===== src/rtl/mem_access_pkg.sv =====
// Shared encodings for the memory-access stage: aluop codes, exception codes, bus widths.
// Also provides the decode helper used by the lane aligner.
package mem_access_pkg;

    localparam int unsigned DataW    = 32;
    localparam int unsigned AddrW    = 32;
    localparam int unsigned RegAddrW = 5;
    localparam int unsigned AluOpW   = 8;
    localparam int unsigned SelW     = 4;
    localparam int unsigned ExcCodeW = 5;

    localparam logic [AluOpW-1:0] AluOpNop = 8'h00;
    localparam logic [AluOpW-1:0] AluOpAdd = 8'h20;
    localparam logic [AluOpW-1:0] AluOpLb  = 8'hE0;
    localparam logic [AluOpW-1:0] AluOpLh  = 8'hE1;
    localparam logic [AluOpW-1:0] AluOpLw  = 8'hE3;
    localparam logic [AluOpW-1:0] AluOpLbu = 8'hE4;
    localparam logic [AluOpW-1:0] AluOpLhu = 8'hE5;
    localparam logic [AluOpW-1:0] AluOpSb  = 8'hE8;
    localparam logic [AluOpW-1:0] AluOpSh  = 8'hE9;
    localparam logic [AluOpW-1:0] AluOpSw  = 8'hEB;

    localparam logic [ExcCodeW-1:0] ExcAdEL = 5'd4;
    localparam logic [ExcCodeW-1:0] ExcAdES = 5'd5;

    typedef enum logic [1:0] {
        SizeByte,
        SizeHalf,
        SizeWord
    } mem_size_e;

    typedef struct packed {
        logic      is_mem;
        logic      is_load;
        logic      sign_ext;
        mem_size_e size;
    } mem_op_t;

    function automatic mem_op_t decode_op(input logic [AluOpW-1:0] aluop);
        mem_op_t op;
        op = '{is_mem: 1'b0, is_load: 1'b0, sign_ext: 1'b0, size: SizeWord};
        case (aluop)
            AluOpLb:  op = '{is_mem: 1'b1, is_load: 1'b1, sign_ext: 1'b1, size: SizeByte};
            AluOpLbu: op = '{is_mem: 1'b1, is_load: 1'b1, sign_ext: 1'b0, size: SizeByte};
            AluOpLh:  op = '{is_mem: 1'b1, is_load: 1'b1, sign_ext: 1'b1, size: SizeHalf};
            AluOpLhu: op = '{is_mem: 1'b1, is_load: 1'b1, sign_ext: 1'b0, size: SizeHalf};
            AluOpLw:  op = '{is_mem: 1'b1, is_load: 1'b1, sign_ext: 1'b0, size: SizeWord};
            AluOpSb:  op = '{is_mem: 1'b1, is_load: 1'b0, sign_ext: 1'b0, size: SizeByte};
            AluOpSh:  op = '{is_mem: 1'b1, is_load: 1'b0, sign_ext: 1'b0, size: SizeHalf};
            AluOpSw:  op = '{is_mem: 1'b1, is_load: 1'b0, sign_ext: 1'b0, size: SizeWord};
            default:  ;
        endcase
        return op;
    endfunction

endpackage


===== src/rtl/mem_access_lane_align.sv =====
// mem_lane_align: combinational byte-lane select, store replication and load extension.
// Flags misaligned half/word accesses; the caller decides whether that matters.
module mem_lane_align
    import mem_access_pkg::*;
(
    input  logic [AluOpW-1:0] aluop,
    input  logic [1:0]        offset,
    input  logic [DataW-1:0]  reg2,
    input  logic [DataW-1:0]  rdata,
    output logic              is_mem,
    output logic              is_load,
    output logic              misaligned,
    output logic [SelW-1:0]   sel,
    output logic [DataW-1:0]  wdata,
    output logic [DataW-1:0]  load_data
);

    mem_op_t    op;
    logic [7:0]  rd_byte;
    logic [15:0] rd_half;

    always_comb begin
        op         = decode_op(aluop);
        is_mem     = op.is_mem;
        is_load    = op.is_load;
        sel        = '0;
        wdata      = '0;
        load_data  = '0;
        misaligned = 1'b0;

        case (offset)
            2'd0:    rd_byte = rdata[7:0];
            2'd1:    rd_byte = rdata[15:8];
            2'd2:    rd_byte = rdata[23:16];
            default: rd_byte = rdata[31:24];
        endcase
        // Half lane follows addr[1] only; addr[0] is dropped when misaligned.
        rd_half = offset[1] ? rdata[31:16] : rdata[15:0];

        if (op.is_mem) begin
            case (op.size)
                SizeByte: begin
                    sel       = 4'b0001 << offset;
                    wdata     = {4{reg2[7:0]}};
                    load_data = {{24{op.sign_ext & rd_byte[7]}}, rd_byte};
                end
                SizeHalf: begin
                    sel        = offset[1] ? 4'b1100 : 4'b0011;
                    wdata      = {2{reg2[15:0]}};
                    load_data  = {{16{op.sign_ext & rd_half[15]}}, rd_half};
                    misaligned = offset[0];
                end
                default: begin
                    sel        = 4'b1111;
                    wdata      = reg2;
                    load_data  = rdata;
                    misaligned = |offset;
                end
            endcase
            if (op.is_load) begin
                wdata = '0;
            end
        end
    end

endmodule


===== src/rtl/mem_access.sv =====
// Memory-access pipeline stage: IDLE/REQ/DONE bus handshake FSM with writeback register.
// Define MEM_ALIGN_CHECK_EN to raise AdEL/AdES on misaligned half/word accesses.
module mem_access
    import mem_access_pkg::*;
(
    input  logic                clk,
    input  logic                rst,

    input  logic [RegAddrW-1:0] mem_wd,
    input  logic                mem_wreg,
    input  logic [DataW-1:0]    mem_wdata,
    input  logic [AluOpW-1:0]   mem_aluop,
    input  logic [AddrW-1:0]    mem_mem_addr,
    input  logic [DataW-1:0]    mem_reg2,
    input  logic [AddrW-1:0]    mem_pc,

    output logic [RegAddrW-1:0] wb_wd,
    output logic                wb_wreg,
    output logic [DataW-1:0]    wb_wdata,

    output logic                dbus_req,
    output logic                dbus_we,
    output logic [AddrW-1:0]    dbus_addr,
    output logic [SelW-1:0]     dbus_sel,
    output logic [DataW-1:0]    dbus_wdata,
    input  logic                dbus_ack,
    input  logic [DataW-1:0]    dbus_rdata,

    output logic                stall_req,

    output logic                exc_valid,
    output logic [ExcCodeW-1:0] exc_code,
    output logic [AddrW-1:0]    exc_badvaddr,
    output logic [AddrW-1:0]    exc_pc
);

    localparam logic [1:0] StIdle = 2'd0;
    localparam logic [1:0] StReq  = 2'd1;
    localparam logic [1:0] StDone = 2'd2;

    logic [1:0]       state_q;
    logic [DataW-1:0] rdata_q;

    logic             is_mem;
    logic             is_load;
    logic             misaligned;
    logic [SelW-1:0]  lane_sel;
    logic [DataW-1:0] lane_wdata;
    logic [DataW-1:0] load_data;
    logic             addr_err;
    logic             start;

    // Pipeline register holds mem_* stable while stalled, so one aligner serves issue and DONE.
    mem_lane_align u_lane (
        .aluop      (mem_aluop),
        .offset     (mem_mem_addr[1:0]),
        .reg2       (mem_reg2),
        .rdata      (rdata_q),
        .is_mem     (is_mem),
        .is_load    (is_load),
        .misaligned (misaligned),
        .sel        (lane_sel),
        .wdata      (lane_wdata),
        .load_data  (load_data)
    );

`ifdef MEM_ALIGN_CHECK_EN
    assign addr_err = is_mem & misaligned;
`else
    logic unused_misaligned;
    assign unused_misaligned = misaligned;
    assign addr_err          = 1'b0;
`endif

    assign start     = (state_q == StIdle) && is_mem && !addr_err;
    assign stall_req = rst && (start || (state_q == StReq));

    always_ff @(posedge clk or negedge rst) begin
        if (!rst) begin
            state_q      <= StIdle;
            rdata_q      <= '0;
            wb_wd        <= '0;
            wb_wreg      <= 1'b0;
            wb_wdata     <= '0;
            dbus_req     <= 1'b0;
            dbus_we      <= 1'b0;
            dbus_addr    <= '0;
            dbus_sel     <= '0;
            dbus_wdata   <= '0;
            exc_valid    <= 1'b0;
            exc_code     <= '0;
            exc_badvaddr <= '0;
            exc_pc       <= '0;
        end else begin
            exc_valid    <= 1'b0;
            exc_code     <= '0;
            exc_badvaddr <= '0;
            exc_pc       <= '0;
            case (state_q)
                StIdle: begin
                    if (addr_err) begin
                        exc_valid    <= 1'b1;
                        exc_code     <= is_load ? ExcAdEL : ExcAdES;
                        exc_badvaddr <= mem_mem_addr;
                        exc_pc       <= mem_pc;
                        wb_wd        <= mem_wd;
                        wb_wreg      <= 1'b0;
                        wb_wdata     <= '0;
                    end else if (start) begin
                        dbus_req   <= 1'b1;
                        dbus_we    <= !is_load;
                        dbus_addr  <= {mem_mem_addr[AddrW-1:2], 2'b00};
                        dbus_sel   <= lane_sel;
                        dbus_wdata <= lane_wdata;
                        state_q    <= StReq;
                    end else begin
                        wb_wd    <= mem_wd;
                        wb_wreg  <= mem_wreg;
                        wb_wdata <= mem_wdata;
                    end
                end
                StReq: begin
                    if (dbus_ack) begin
                        rdata_q  <= dbus_rdata;
                        dbus_req <= 1'b0;
                        state_q  <= StDone;
                    end
                end
                StDone: begin
                    wb_wd    <= mem_wd;
                    wb_wreg  <= is_load && mem_wreg;
                    wb_wdata <= is_load ? load_data : mem_wdata;
                    state_q  <= StIdle;
                end
                default: state_q <= StIdle;
            endcase
        end
    end

endmodule


===== config.mk =====
export PLATFORM = ihp-sg13g2
export DESIGN_NAME = mem_access
export DESIGN_NICKNAME = d
export VERILOG_FILES = /design/src/rtl/mem_access_pkg.sv /design/src/rtl/mem_access_lane_align.sv /design/src/rtl/mem_access.sv
export SDC_FILE = /design/constraint.sdc
export NUM_CORES = 1
export LEC_CHECK = 0
export BUFFER_PORTS_ARGS = -buffer_cell sg13g2_buf_2
export CELL_PAD_IN_SITES_DETAIL_PLACEMENT = 1
export CELL_PAD_IN_SITES_GLOBAL_PLACEMENT = 2
export CORE_AREA = 24 24 289 186
export CTS_BUF_LIST = sg13g2_buf_8
export DETAILED_ROUTE_END_ITERATION = 8
export DIE_AREA = 0 0 313 210
export PLACE_DENSITY = 0.92
export SLEW_MARGIN = 20
export SYNTH_ARGS = -nofsm -noshare
export SYNTH_HDL_FRONTEND = slang
export SYNTH_SLANG_ARGS = --single-unit
export TNS_END_PERCENT = 30

===== constraint.sdc =====
create_clock -name clk -period 1.7 [get_ports clk]
set_clock_uncertainty 0.15 [all_clocks]
set_input_delay 0.425 -clock clk [delete_from_list [all_inputs] [get_ports clk]]
set_output_delay 0.425 -clock clk [all_outputs]
set_load 0.02 [all_outputs]

# Word-level counts from Yosys, hierarchy flattened
# Cells that the tools add are included.
# classes
addsub,0
reduce_logical,15
n_mux,24
magnitude_cmp,0
shift,1
eq_ne,16
multipliers,0
div,0
bitwise,2
# op_table
op,n
$pmux 32 s2,3
$mux 32,5
$eq 8x8->1 const B,8
$pmux 5 s8,1
$pmux 8 s3,1
$mux 16,1
$pmux 5 s2,1
$mux 4,2
$pmux 4 s2,1
$reduce_and 2->1,4
$eq 2x1->1 const B,3
$logic_not 2->1,3
$mux 5,1
$eq 2x2->1 const B,2
$mux 2,2
$ne 2x2->1 const B,2
$pmux 1 s2,2
$pmux 2 s2,1
$reduce_bool 2->1,2
$shl 1x2->4 const A,1
$logic_and 1x1->1,3
$mux 1,3
$reduce_and 3->1,1
$and 1x1->1,2
3 further kinds,3
# totals
regBits,140
romBits,0
latchBits,0
in_bits,177
ramBits,0
memories,0
elab_cells,68

# Logic depth before layout (Yosys ltp)
# Gate-level depths: netlist of the first run.
# depth
depth_word,7
depth_mapped,9
depth_no_buf,5

# Hierarchy
# Synthesis of the first run repeated with hierarchy kept, for this count alone.
# unflattened
hier_cells,719
area_unflattened_um2,14081.0
# modules_own_cells
mod,instances,cells_per_inst,area_each_um2,seq_area_each_um2
mem_access,1,418,11109.6,6858.4
mem_lane_align,1,301,2971.4,0.0

# Least setup slack after synthesis of the first run
# No wires, ideal clock.
# synth_path
path_type,input to output
startpoint,input port mem_aluop[4]
endpoint,output port stall_req
stages,6
arrival_ps,1077
required_ps,1125
setup_slack_ps,48
path_cell_list,nand2b_1 -> buf_4 -> nor3_2 -> buf_8 -> a21oi_1 -> nor3_1
# synth_via
elab_chain_len,5
elab_cells_between_ends,12
cone_classes,eq/ne (8); mux (1); reduce/logical (3)
# synth_rtl
item,line_no,rtl
"start, declared",mem_access.sv:12,"input logic [AluOpW-1:0] mem_aluop,"
$eq 8x8->1,mem_access_pkg.sv:42,case (aluop)
$pmux 5 s8 *,mem_access_pkg.sv:42,
$logic_and 1x1->1 *,mem_access.sv:75,assign start = (state_q == StIdle) && is_mem && !addr_err;
$logic_or 1x1->1 *,mem_access.sv:76,assign stall_req = rst && (start || (state_q == StReq));
$logic_and 1x1->1 *,mem_access.sv:76,
"end, declared",mem_access.sv:29,"output logic stall_req,"
# Mark *: on every way between the ends. The rest lies on a longest branch, timed or not.

# Worst setup path after layout of the first run
# Ends and elaborated chain as after synthesis.

==> impl_metrics.yaml, run 1 <==
run_status:
  status: "complete, but fails checks"
  violations: "fanout limit"
floorplan:
  core_um2: 42100
  row_count: 42
  fp.dieW_um: 313
  ios: 356
  dieArea_um2: 65700
  taps: 0
  die_h_um: 210
  initial_core_util_pct: 30.6
place:
  hpwl_mm: 34.6
  io_buffers: 251
  gp_congestion: 0.594
  place_inst: 1030
sta:
  finalHoldViolCount: 0
  clock.fmax_ghz: 0.603
  period_share_pct: 97.5
  period_needed_ps: 1660
  relSlewSlack_pct: 90.2
  worstMarginPinSlew_ps: 246
  final_max_slew_viol_count: 0
  drv_fanout: 1
  final.setup.tns_ps: 0
  setup_viol: 0
global_routing:
  grt_max_degree: 17
  track_usage_pct: 8.03
  grt_pass1_vias: 6907
  grt-ovfl-total: 0
  antenna_found_initial: 0
  grt_pass1_wl_mm: 58.1
clock_tree:
  clk_pin_slew_ps: 20
  cts-root-buf: "buf_8"
  numCtsBuffers: 49
  cts_htree_levels: 5
  clk_path_buf_depth: 3
  holdBufCountCts: 0
  clock_sinks: 140
  clk_latency_ps: 310
  cts_tree: "built"
critical_path:
  cp_top_family: "simple AND/OR/NAND/NOR gates"
  slowest_delay_ps: 150
  crit_buf_inv: 2
  cp_data_arrival_time_ps: 1080
  crit_slowest_cell: "nor3_2"
  crit_chain: "buf_2 -> nand2b_2 -> nor3_2 -> a21oi_2 -> nor3_2 -> buf_8"
  crit_required_ps: 1120
  cp_max_fo: 3
  crit_top_cell: "nor3_2"
  critPathLaunchType: "primary input"
  end_kind: "output pin"
  path_class: "in -> out"
drt:
  wl_metal2_mm: 21.8
  viasPerCell: 5.61
  wl_metal4_um: 315
  wl_per_cell_um: 37.8
  vias: 6121
  wl_mm: 41.3
  drtAntennaViolNets: 0
  wl_metal3_mm: 19.2
  drt_iter0_drc: 274
  first_pass_iters: 4
  drcViolationCount: 0
power_and_ir_drop:
  total_power_mw: 10.6
  power_frac_comb_pct: 15.9
  p_sw_share_pct: 22.2
  ir_worst_vdd_uv: 7470
  intPower_mw: 8.27
  p_sw_mw: 2.35
  seqPwrFrac_pct: 53.7
  p_clk_share_pct: 30.5
  powerDensity_nw_per_um2: 615
  p_leak_nw: 1580
yosys:
  synth_cell_type_count: 33
  ys.warnings.count: 1
  syn_area_per_cell_um2: 18.5
  syn_area_um2: 12900
  yosysSeqAreaShare_pct: 53.2
  synth_cells: 695
  ys_ff_latch: 140
layout:
  drive_above_1_share_pct: 35.0
  final_cell_count_no_fill: 1092
  syn_to_final_growth_pct: 34.1
  finalNetCount: 1259
  diodes: 0
  fillers: 2910
job:
  max_cap_viol_count: 0
min_path:
  hold_class: "reg -> reg"
[Yosys cell counts]
library cell	instances	area [um^2]
a22oi_1	35	380
nand3b_1	2	25.4
nand2b_1	15	136
a21oi_1	30	272
buf_2	22	200
buf_4	13	189
nor2_1	22	160
nor4_1	2	21.8
nand4_1	2	21.8
dfrbpq_1	140	6860
a21o_1	18	229
and2_1	6	54.4
nand2_2	2	21.8
buf_8	6	142
nor4_2	8	174
nand3_1	40	363
a221oi_1	7	102
o21ai_1	42	381
nor2b_1	12	109
nand2_1	66	479
and4_1	4	58.1
mux2_1	86	1560
buf_1	83	602
nor2_2	1	10.9
or3_1	2	25.4
a21oi_2	1	14.5
nor3_2	4	65.3
tielo	1	7.26
mux4_1	1	38.1
inv_1	9	49.0
and3_1	5	63.5
or2_1	1	9.07
nor3_1	7	63.5
[worst reg2reg max path, delay by kind of cell (launching register included)]
family	cells	stage delay, ps
buffers and inverters	2	250
DFF	1	250
AOI/OAI and AO/OA	2	260
and+or+nand+nor	3	350
[sequential cells by signal, summed over array words and instances, names as in the netlist, 2 cells and up]
| register | flops |
|---|---|
| dbus_wdata | 32 |
| rdata_q | 32 |
| wb_wdata | 32 |
| dbus_addr | 30 |
| wb_wd | 5 |
| dbus_sel | 4 |
| state_q | 2 |
[power by group through the flow]
stage	sequential [mW]	combinational [mW]	clock (mW)
after global placement	5.71	1.67	0
final	5.70	1.68	3.24
after detailed placement	5.74	1.69	0
after CTS	5.71	1.70	3.28
after floorplan	5.85	0.696	0
after global routing	5.77	1.83	3.44
[path summary, 6_finish.rpt]
kind | start | end | slack [ps] | depth (start not counted)
max | mem_aluop[4] | stall_req | 40 | 6
min | dbus_we$_DFFE_PN0P_ | dbus_we$_DFFE_PN0P_ | 130 | 2
max reg2reg | state_q[1]$_DFFE_PN0P_ | wb_wdata[29]$_DFFE_PN0P_ | 300 | 7
min reg2reg | dbus_we$_DFFE_PN0P_ | dbus_we$_DFFE_PN0P_ | 130 | 2
max in group asynchronous | rst | dbus_wdata[0]$_DFFE_PN0P_ | 510 | 4
min in group asynchronous | rst | dbus_wdata[28]$_DFFE_PN0P_ | 400 | 2
[per-layer routing]
layer	vias up	part of all wire, %	GRT usage (%)
Metal1	3208	-	-
Metal2	2858	53	18.7
Metal3	55	46	13.8
Metal4	0	0.76	0
Metal5	-	0	0
[kinds of logic after synthesis]
logic type,count (synthesis),synth area share (%)
DFF,140,53.2
other,1,0.0563
muxes,87,12.4
AOI/OAI and AO/OA,133,10.7
buffers and inverters,133,9.17
and+or+nand+nor,201,14.4
[cell type report]
type	count	area, um^2	share of cell area, %
Multi-Input combinational cell	421	4860	28.1
Clock inverter	12	65.3	0.378
Timing Repair Buffer	389	3770	21.8
Inverter	9	49.0	0.283
Tie cell	72	523	3.02
Sequential cell	140	6860	39.7
Clock buffer	49	1160	6.69
[metrics by stage]
stage	worst slack (ps)	utilization [%]	hold slack [ps]	area, um^2
after floorplan	48.5	-	132	13400
after global placement	-136	38.1	121	16000
after detailed placement	-160	38.1	129	16000
after CTS	6.03	41.0	126	17300
after global routing	-2.62	41.1	110	17300
final	42.4	41.1	131	17300
[cells in the final DEF (no fill, tap or decap), drive strengths merged]
master  count
mux2       86
and3        5
nand2      68
o21ai      42
or2         1
nand2b     15
nor2b      12
dfrbpq    140
a22oi      35
a21o       18
nor2       23
nor4       10
and4        4
nand4       2
nand3      40
nor3       11
and2        6
nand3b      2
mux4        1
a21oi      31
or3         2
a221oi      7
tielo      72
buf       438
inv        21
[what timing repair did]
item | 4_1_cts | 5_1_grt
setup buffers | 1 | 1
endpoints found under the setup margin | 1 | 2
pin swaps | 1 | 3
gates resized for setup | 2 | 3
Note: power is estimated with default switching activity, not from simulation.
==> run 2: changes to the inputs <==
--- a/config.mk
+++ b/config.mk
@@ -9,7 +9,6 @@
 export CELL_PAD_IN_SITES_DETAIL_PLACEMENT = 1
 export CELL_PAD_IN_SITES_GLOBAL_PLACEMENT = 2
 export CORE_AREA = 24 24 289 186
-export CTS_BUF_LIST = sg13g2_buf_8
 export DETAILED_ROUTE_END_ITERATION = 8
 export DIE_AREA = 0 0 313 210
 export PLACE_DENSITY = 0.92
==> impl_metrics.yaml, run 2 (synthesized netlist as in run 1, its figures left out) <==
run_status:
  status: "complete, but fails checks"
  violations: "fanout limit"
global_routing:
  grt_pass1_wl_mm: 58.0
  grt_max_degree: 17
  track_usage_pct: 8.02
  grt-ovfl-total: 0
  grt_pass1_vias: 6897
  antenna_found_initial: 0
sta:
  final.setup.tns_ps: 0
  period_share_pct: 97.7
  finalHoldViolCount: 0
  period_needed_ps: 1660
  relSlewSlack_pct: 90.1
  clock.fmax_ghz: 0.602
  setup_viol: 0
  final_max_slew_viol_count: 0
  holdWs_ps: 79.7
  worstMarginPinSlew_ps: 247
  drv_fanout: 1
clock_tree:
  cts_htree_levels: 5
  cts_tree: "built"
  clk_latency_ps: 370
  clock_sinks: 140
  cts-root-buf: "buf_8"
  clk_path_buf_depth: 3
  numCtsBuffers: 49
  clk_pin_slew_ps: 20
layout:
  syn_to_final_growth_pct: 36.8
  finalNetCount: 1259
  drive_above_1_share_pct: 35.0
  final_common_cell: "buf_2"
  reg_top3: "dbus_wdata x32, rdata_q x32, wb_wdata x32"
  diodes: 0
  final_cell_mix: "273 x buf_2, 140 x dfrbpq_1, 86 x mux2_1, 76 x buf_1, 72 x tielo"
critical_path:
  ff2ff_setup_slack_ps: 290
  reg2reg_to: "wb_wdata[23]$_DFFE_PN0P_"
  cp_data_arrival_time_ps: 1090
  end_kind: "output pin"
  critPathLaunchType: "primary input"
  reg2reg_from: "state_q[1]$_DFFE_PN0P_"
  crit_required_ps: 1120
  cp_max_fo: 3
  rr_worst_depth: 7
  path_class: "in -> out"
drt:
  drtAntennaViolNets: 0
  wl_mm: 41.2
  drt_iter0_drc: 279
  first_pass_iters: 4
  wl_metal3_mm: 19.1
  vias: 6095
  wl_metal4_um: 329
  wl_per_cell_um: 37.7
  viasPerCell: 5.58
  wl_metal2_mm: 21.7
  drcViolationCount: 0
power_and_ir_drop:
  ir_worst_vdd_uv: 7460
  powerDensity_nw_per_um2: 648
  p_leak_nw: 1560
floorplan:
  die_h_um: 210
  fp.dieW_um: 313
  core_um2: 42100
  ios: 356
  dieArea_um2: 65700
  initial_core_util_pct: 30.6
  row_count: 42
  taps: 0
min_path:
  hold_path_end: "wb_wreg$_DFFE_PN0P_"
  hold_depth: 3
  hold_class: "in -> reg"
  worstHoldStart: "mem_wreg"
place:
  io_buffers: 251
  gp_congestion: 0.594
  hpwl_mm: 34.6
job:
  max_cap_viol_count: 0
==> run 2: layout make-up <==
cell class | count | area, um^2
clock buffers | 49 | 1500
inverters | 9 | 49.0
repair buffers | 389 | 3770
tie cells | 72 | 523
clock inverters | 12 | 65.3
fillers | 2887 | 24400
multi-input cells | 421 | 4860
flip-flops and latches | 140 | 6860
==> run 2: layer usage <==
metal / track usage (%) / share of wire [%] / vias to the layer above
Metal4: 0 / 0.80 / 0
Metal3: 13.8 / 46 / 51
Metal5: 0 / 0 / -
Metal1: - / - / 3205
Metal2: 18.7 / 53 / 2839
==> run 2: worst max-delay path by stage <==
| stage | start | end | slack (ps) | cells after the start |
|---|---|---|---|---|
| 2_1_floorplan | mem_aluop[4] | stall_req | 50 | 6 |
| 3_3_place_gp | mem_aluop[4] | dbus_wdata[26]$_DFFE_PN0P_ | -140 | 11 |
| 3_5_place_dp | mem_aluop[4] | wb_wdata[25]$_DFFE_PN0P_ | -160 | 11 |
| 4_1_cts | mem_aluop[4] | stall_req | 6 | 7 |
| 5_1_grt | mem_aluop[4] | stall_req | -3 | 6 |
| 6_report | mem_aluop[4] | stall_req | 40 | 6 |
==> run 2: power breakdown <==
group | internal (mW) | switching, mW | total, mW
registers | 5.35 | 0.350 | 5.70
logic | 0.795 | 0.892 | 1.69
clock network | 2.81 | 1.22 | 4.03
total | 8.95 | 2.46 | 11.4
==> run 2: repair_timing <==
action | 4_1_cts | 5_1_grt
endpoints found under the hold margin | 0 | 0
gates resized for setup | 2 | 3
pin swaps | 1 | 3
setup buffers | 1 | 1
hold buffers | 0 | 0
endpoints found under the setup margin | 1 | 1
==> run 2: critical path: stages <==
cell      delay, ps
buf_2            60
nand2b_2        130
nor3_2          150
a21oi_2          90
nor3_2          130
buf_8           110
==> run 2: metrics by stage <==
step / worst slack, ps / util, % / instances / area (um^2) / total power, mW
CTS: 6.03 / 41.9 / 1092 / 17600 / 11.5
finish: 39.1 / 41.9 / 1092 / 17600 / 11.4
global placement: -136 / 38.1 / 1030 / 16000 / 7.38
global route: -2.62 / 41.9 / 1092 / 17600 / 11.8
floorplan: 48.5 / - / 766 / 13400 / 6.55
detailed placement: -160 / 38.1 / 1030 / 16000 / 7.43
==> run 3: changes to the inputs <==
--- a/config.mk
+++ b/config.mk
@@ -8,10 +8,11 @@
 export BUFFER_PORTS_ARGS = -buffer_cell sg13g2_buf_2
 export CELL_PAD_IN_SITES_DETAIL_PLACEMENT = 1
 export CELL_PAD_IN_SITES_GLOBAL_PLACEMENT = 2
-export CORE_AREA = 24 24 289 186
+export CORE_AREA = 24 24 281 182
 export DETAILED_ROUTE_END_ITERATION = 8
-export DIE_AREA = 0 0 313 210
-export PLACE_DENSITY = 0.92
+export DIE_AREA = 0 0 305 206
+export PLACE_DENSITY = 0.95
+export REMOVE_ABC_BUFFERS = 1
 export SLEW_MARGIN = 20
 export SYNTH_ARGS = -nofsm -noshare
 export SYNTH_HDL_FRONTEND = slang
==> constraint.sdc (replaced) <==
create_clock -name clk -period 2.15 [get_ports clk]
set_clock_uncertainty 0.15 [all_clocks]
set_input_delay 0.5375 -clock clk [delete_from_list [all_inputs] [get_ports clk]]
set_output_delay 0.5375 -clock clk [all_outputs]
set_load 0.02 [all_outputs]
==> impl_metrics.yaml, run 3 (synthesized netlist as in run 1, its figures left out) <==
clock_tree:
  clock_sinks: 140
  clk_path_buf_depth: 3
  cts_tree: "built"
  cts_htree_levels: 5
  clk_latency_ps: 370
  holdBufCountCts: 0
  postCtsSetupBuffers: 0
  ctsResizeCount: 0
  clk_pin_slew_ps: 20
  numCtsBuffers: 49
  cts-root-buf: "buf_8"
drt:
  viasPerCell: 5.88
  first_pass_iters: 4
  wl_mm: 40.9
  vias: 6223
  drt_iter0_drc: 301
  wl_metal2_mm: 22.4
  wl_metal4_um: 291
  wl_metal3_mm: 18.2
  drtAntennaViolNets: 0
  wl_per_cell_um: 38.7
  drcViolationCount: 0
critical_path:
  crit_slowest_cell: "nand2b_1"
  crit_top_cell: "buf_2"
  cp_data_arrival_time_ps: 1260
  crit_chain: "buf_2 -> nand2b_1 -> nor3_2 -> a21oi_1 -> nor3_1 -> buf_2"
  slowest_delay_ps: 180
  critPathLaunchType: "primary input"
  startpoint: "mem_aluop[4]"
  cp_max_fo: 3
  end_kind: "output pin"
  reg2reg_from: "state_q[1]$_DFFE_PN0P_"
  crit_required_ps: 1460
  path_class: "in -> out"
sta:
  fin_ws_ps: 200
  clock.fmax_ghz: 0.513
  period_needed_ps: 1950
  setup_viol: 0
  relSlewSlack_pct: 79.5
  grt_setup_unrepaired: "false"
  finalHoldViolCount: 0
  holdWs_ps: 132
  drv_fanout: 1
  period_share_pct: 90.7
  final_max_slew_viol_count: 0
  worstMarginPinSlew_ps: 513
power_and_ir_drop:
  p_sw_share_pct: 21.6
  intPower_mw: 7.06
  p_sw_mw: 1.95
  p_leak_nw: 1450
  power_frac_comb_pct: 14.6
  total_power_mw: 9.01
  seqPwrFrac_pct: 49.6
  powerDensity_nw_per_um2: 529
  p_clk_share_pct: 35.8
  ir_worst_vdd_uv: 23100
place:
  hpwl_mm: 33.6
  io_buffers: 251
  gp_congestion: 0.609
  post-place-ws_ps: -40.3
  dpl-instance-area_um2: 15500
floorplan:
  core_um2: 39800
  fp.dieW_um: 305
  row_count: 41
  ios: 356
  taps: 0
  initial_core_util_pct: 32.4
  die_h_um: 206
  dieArea_um2: 62800
global_routing:
  track_usage_pct: 8.35
  grt_pass1_wl_mm: 58.1
  antenna_found_initial: 0
  grt_pass1_vias: 6902
  grt_max_degree: 17
  grt-ovfl-total: 0
run_status:
  status: "complete, but fails checks"
  violations: "fanout limit"
layout:
  final_common_cell: "buf_2"
  reg_top3: "dbus_wdata x32, rdata_q x32, wb_wdata x32"
  final_cell_mix: "267 x buf_2, 140 x dfrbpq_1, 86 x mux2_1, 77 x buf_1, 72 x tielo"
  finalNetCount: 1226
  syn_to_final_growth_pct: 32.2
  fillers: 2710
  drive_above_1_share_pct: 32.5
  stdcell_area_um2: 17000
  diodes: 0
min_path:
  hold_class: "reg -> reg"
  worstHoldStart: "dbus_we$_DFFE_PN0P_"
job:
  max_cap_viol_count: 0
==> run 3: cell types whose count changed in the layout (fill, tap and decap cells not counted) <==
cell and delta:
a21oi_1 +1, nor3_2 -1, nand2b_1 +1, buf_2 -6, nand2_2 -1, buf_8 -13, buf_4 -15, a21oi_2 -1
nand2b_2 -1, nand2_1 +1, buf_1 +1, nor3_1 +1
==> run 3: cell type report <==
cell class                      count  area [um^2]  area share, %
Clock buffer                       49         1500           8.83
Inverter                            9         49.0          0.288
Tie cell                           72          523           3.07
Clock inverter                     12         65.3          0.383
Multi-Input combinational cell    421         4840           28.4
Sequential cell                   140         6860           40.3
Timing Repair Buffer              356         3200           18.8
==> run 3: through the flow <==
step / TNS (ps) / instances / utilization [%]
after floorplan: -130410 / 642 / -
after global placement: 0 / 998 / 38.9
after detailed placement: -40.3 / 998 / 38.9
after CTS: 0 / 1059 / 42.8
after global routing: 0 / 1059 / 42.8
final: 0 / 1059 / 42.8
==> run 3: power groups by stage <==
stage	logic, mW	registers, mW	clock network [mW]
after global placement	1.29	4.47	0
after detailed placement	1.31	4.49	0
after floorplan	0.508	4.63	0
after CTS	1.32	4.47	3.26
final	1.31	4.47	3.23
after global routing	1.42	4.51	3.39
==> run 3: worst paths after layout <==
kind / to / slack [ps] / depth (start not counted)
hold reg to reg: dbus_we$_DFFE_PN0P_ / 130 / 2
min in group asynchronous: rdata_q[13]$_DFFE_PN0P_ / 250 / 1
setup / recovery: stall_req / 200 / 6
hold / removal: dbus_we$_DFFE_PN0P_ / 130 / 2
max in group asynchronous: dbus_req$_DFFE_PN0P_ / 890 / 4
setup reg to reg: wb_wdata[18]$_DFFE_PN0P_ / 620 / 6
==> run 3: worst max-delay path, delay by kind of cell <==
kind,cells,cell delay [ps]
AOI/OAI and AO/OA,1,100
and+or+nand+nor,3,430
buffers and inverters,2,200
==> run 3: routing by layer <==
metal	GRT usage (%)	vias to the layer above	share of wire, %
Metal4	0	2	0.71
Metal3	13.7	72	45
Metal5	0	-	0.0098
Metal1	-	3129	-
Metal2	20.4	3020	55
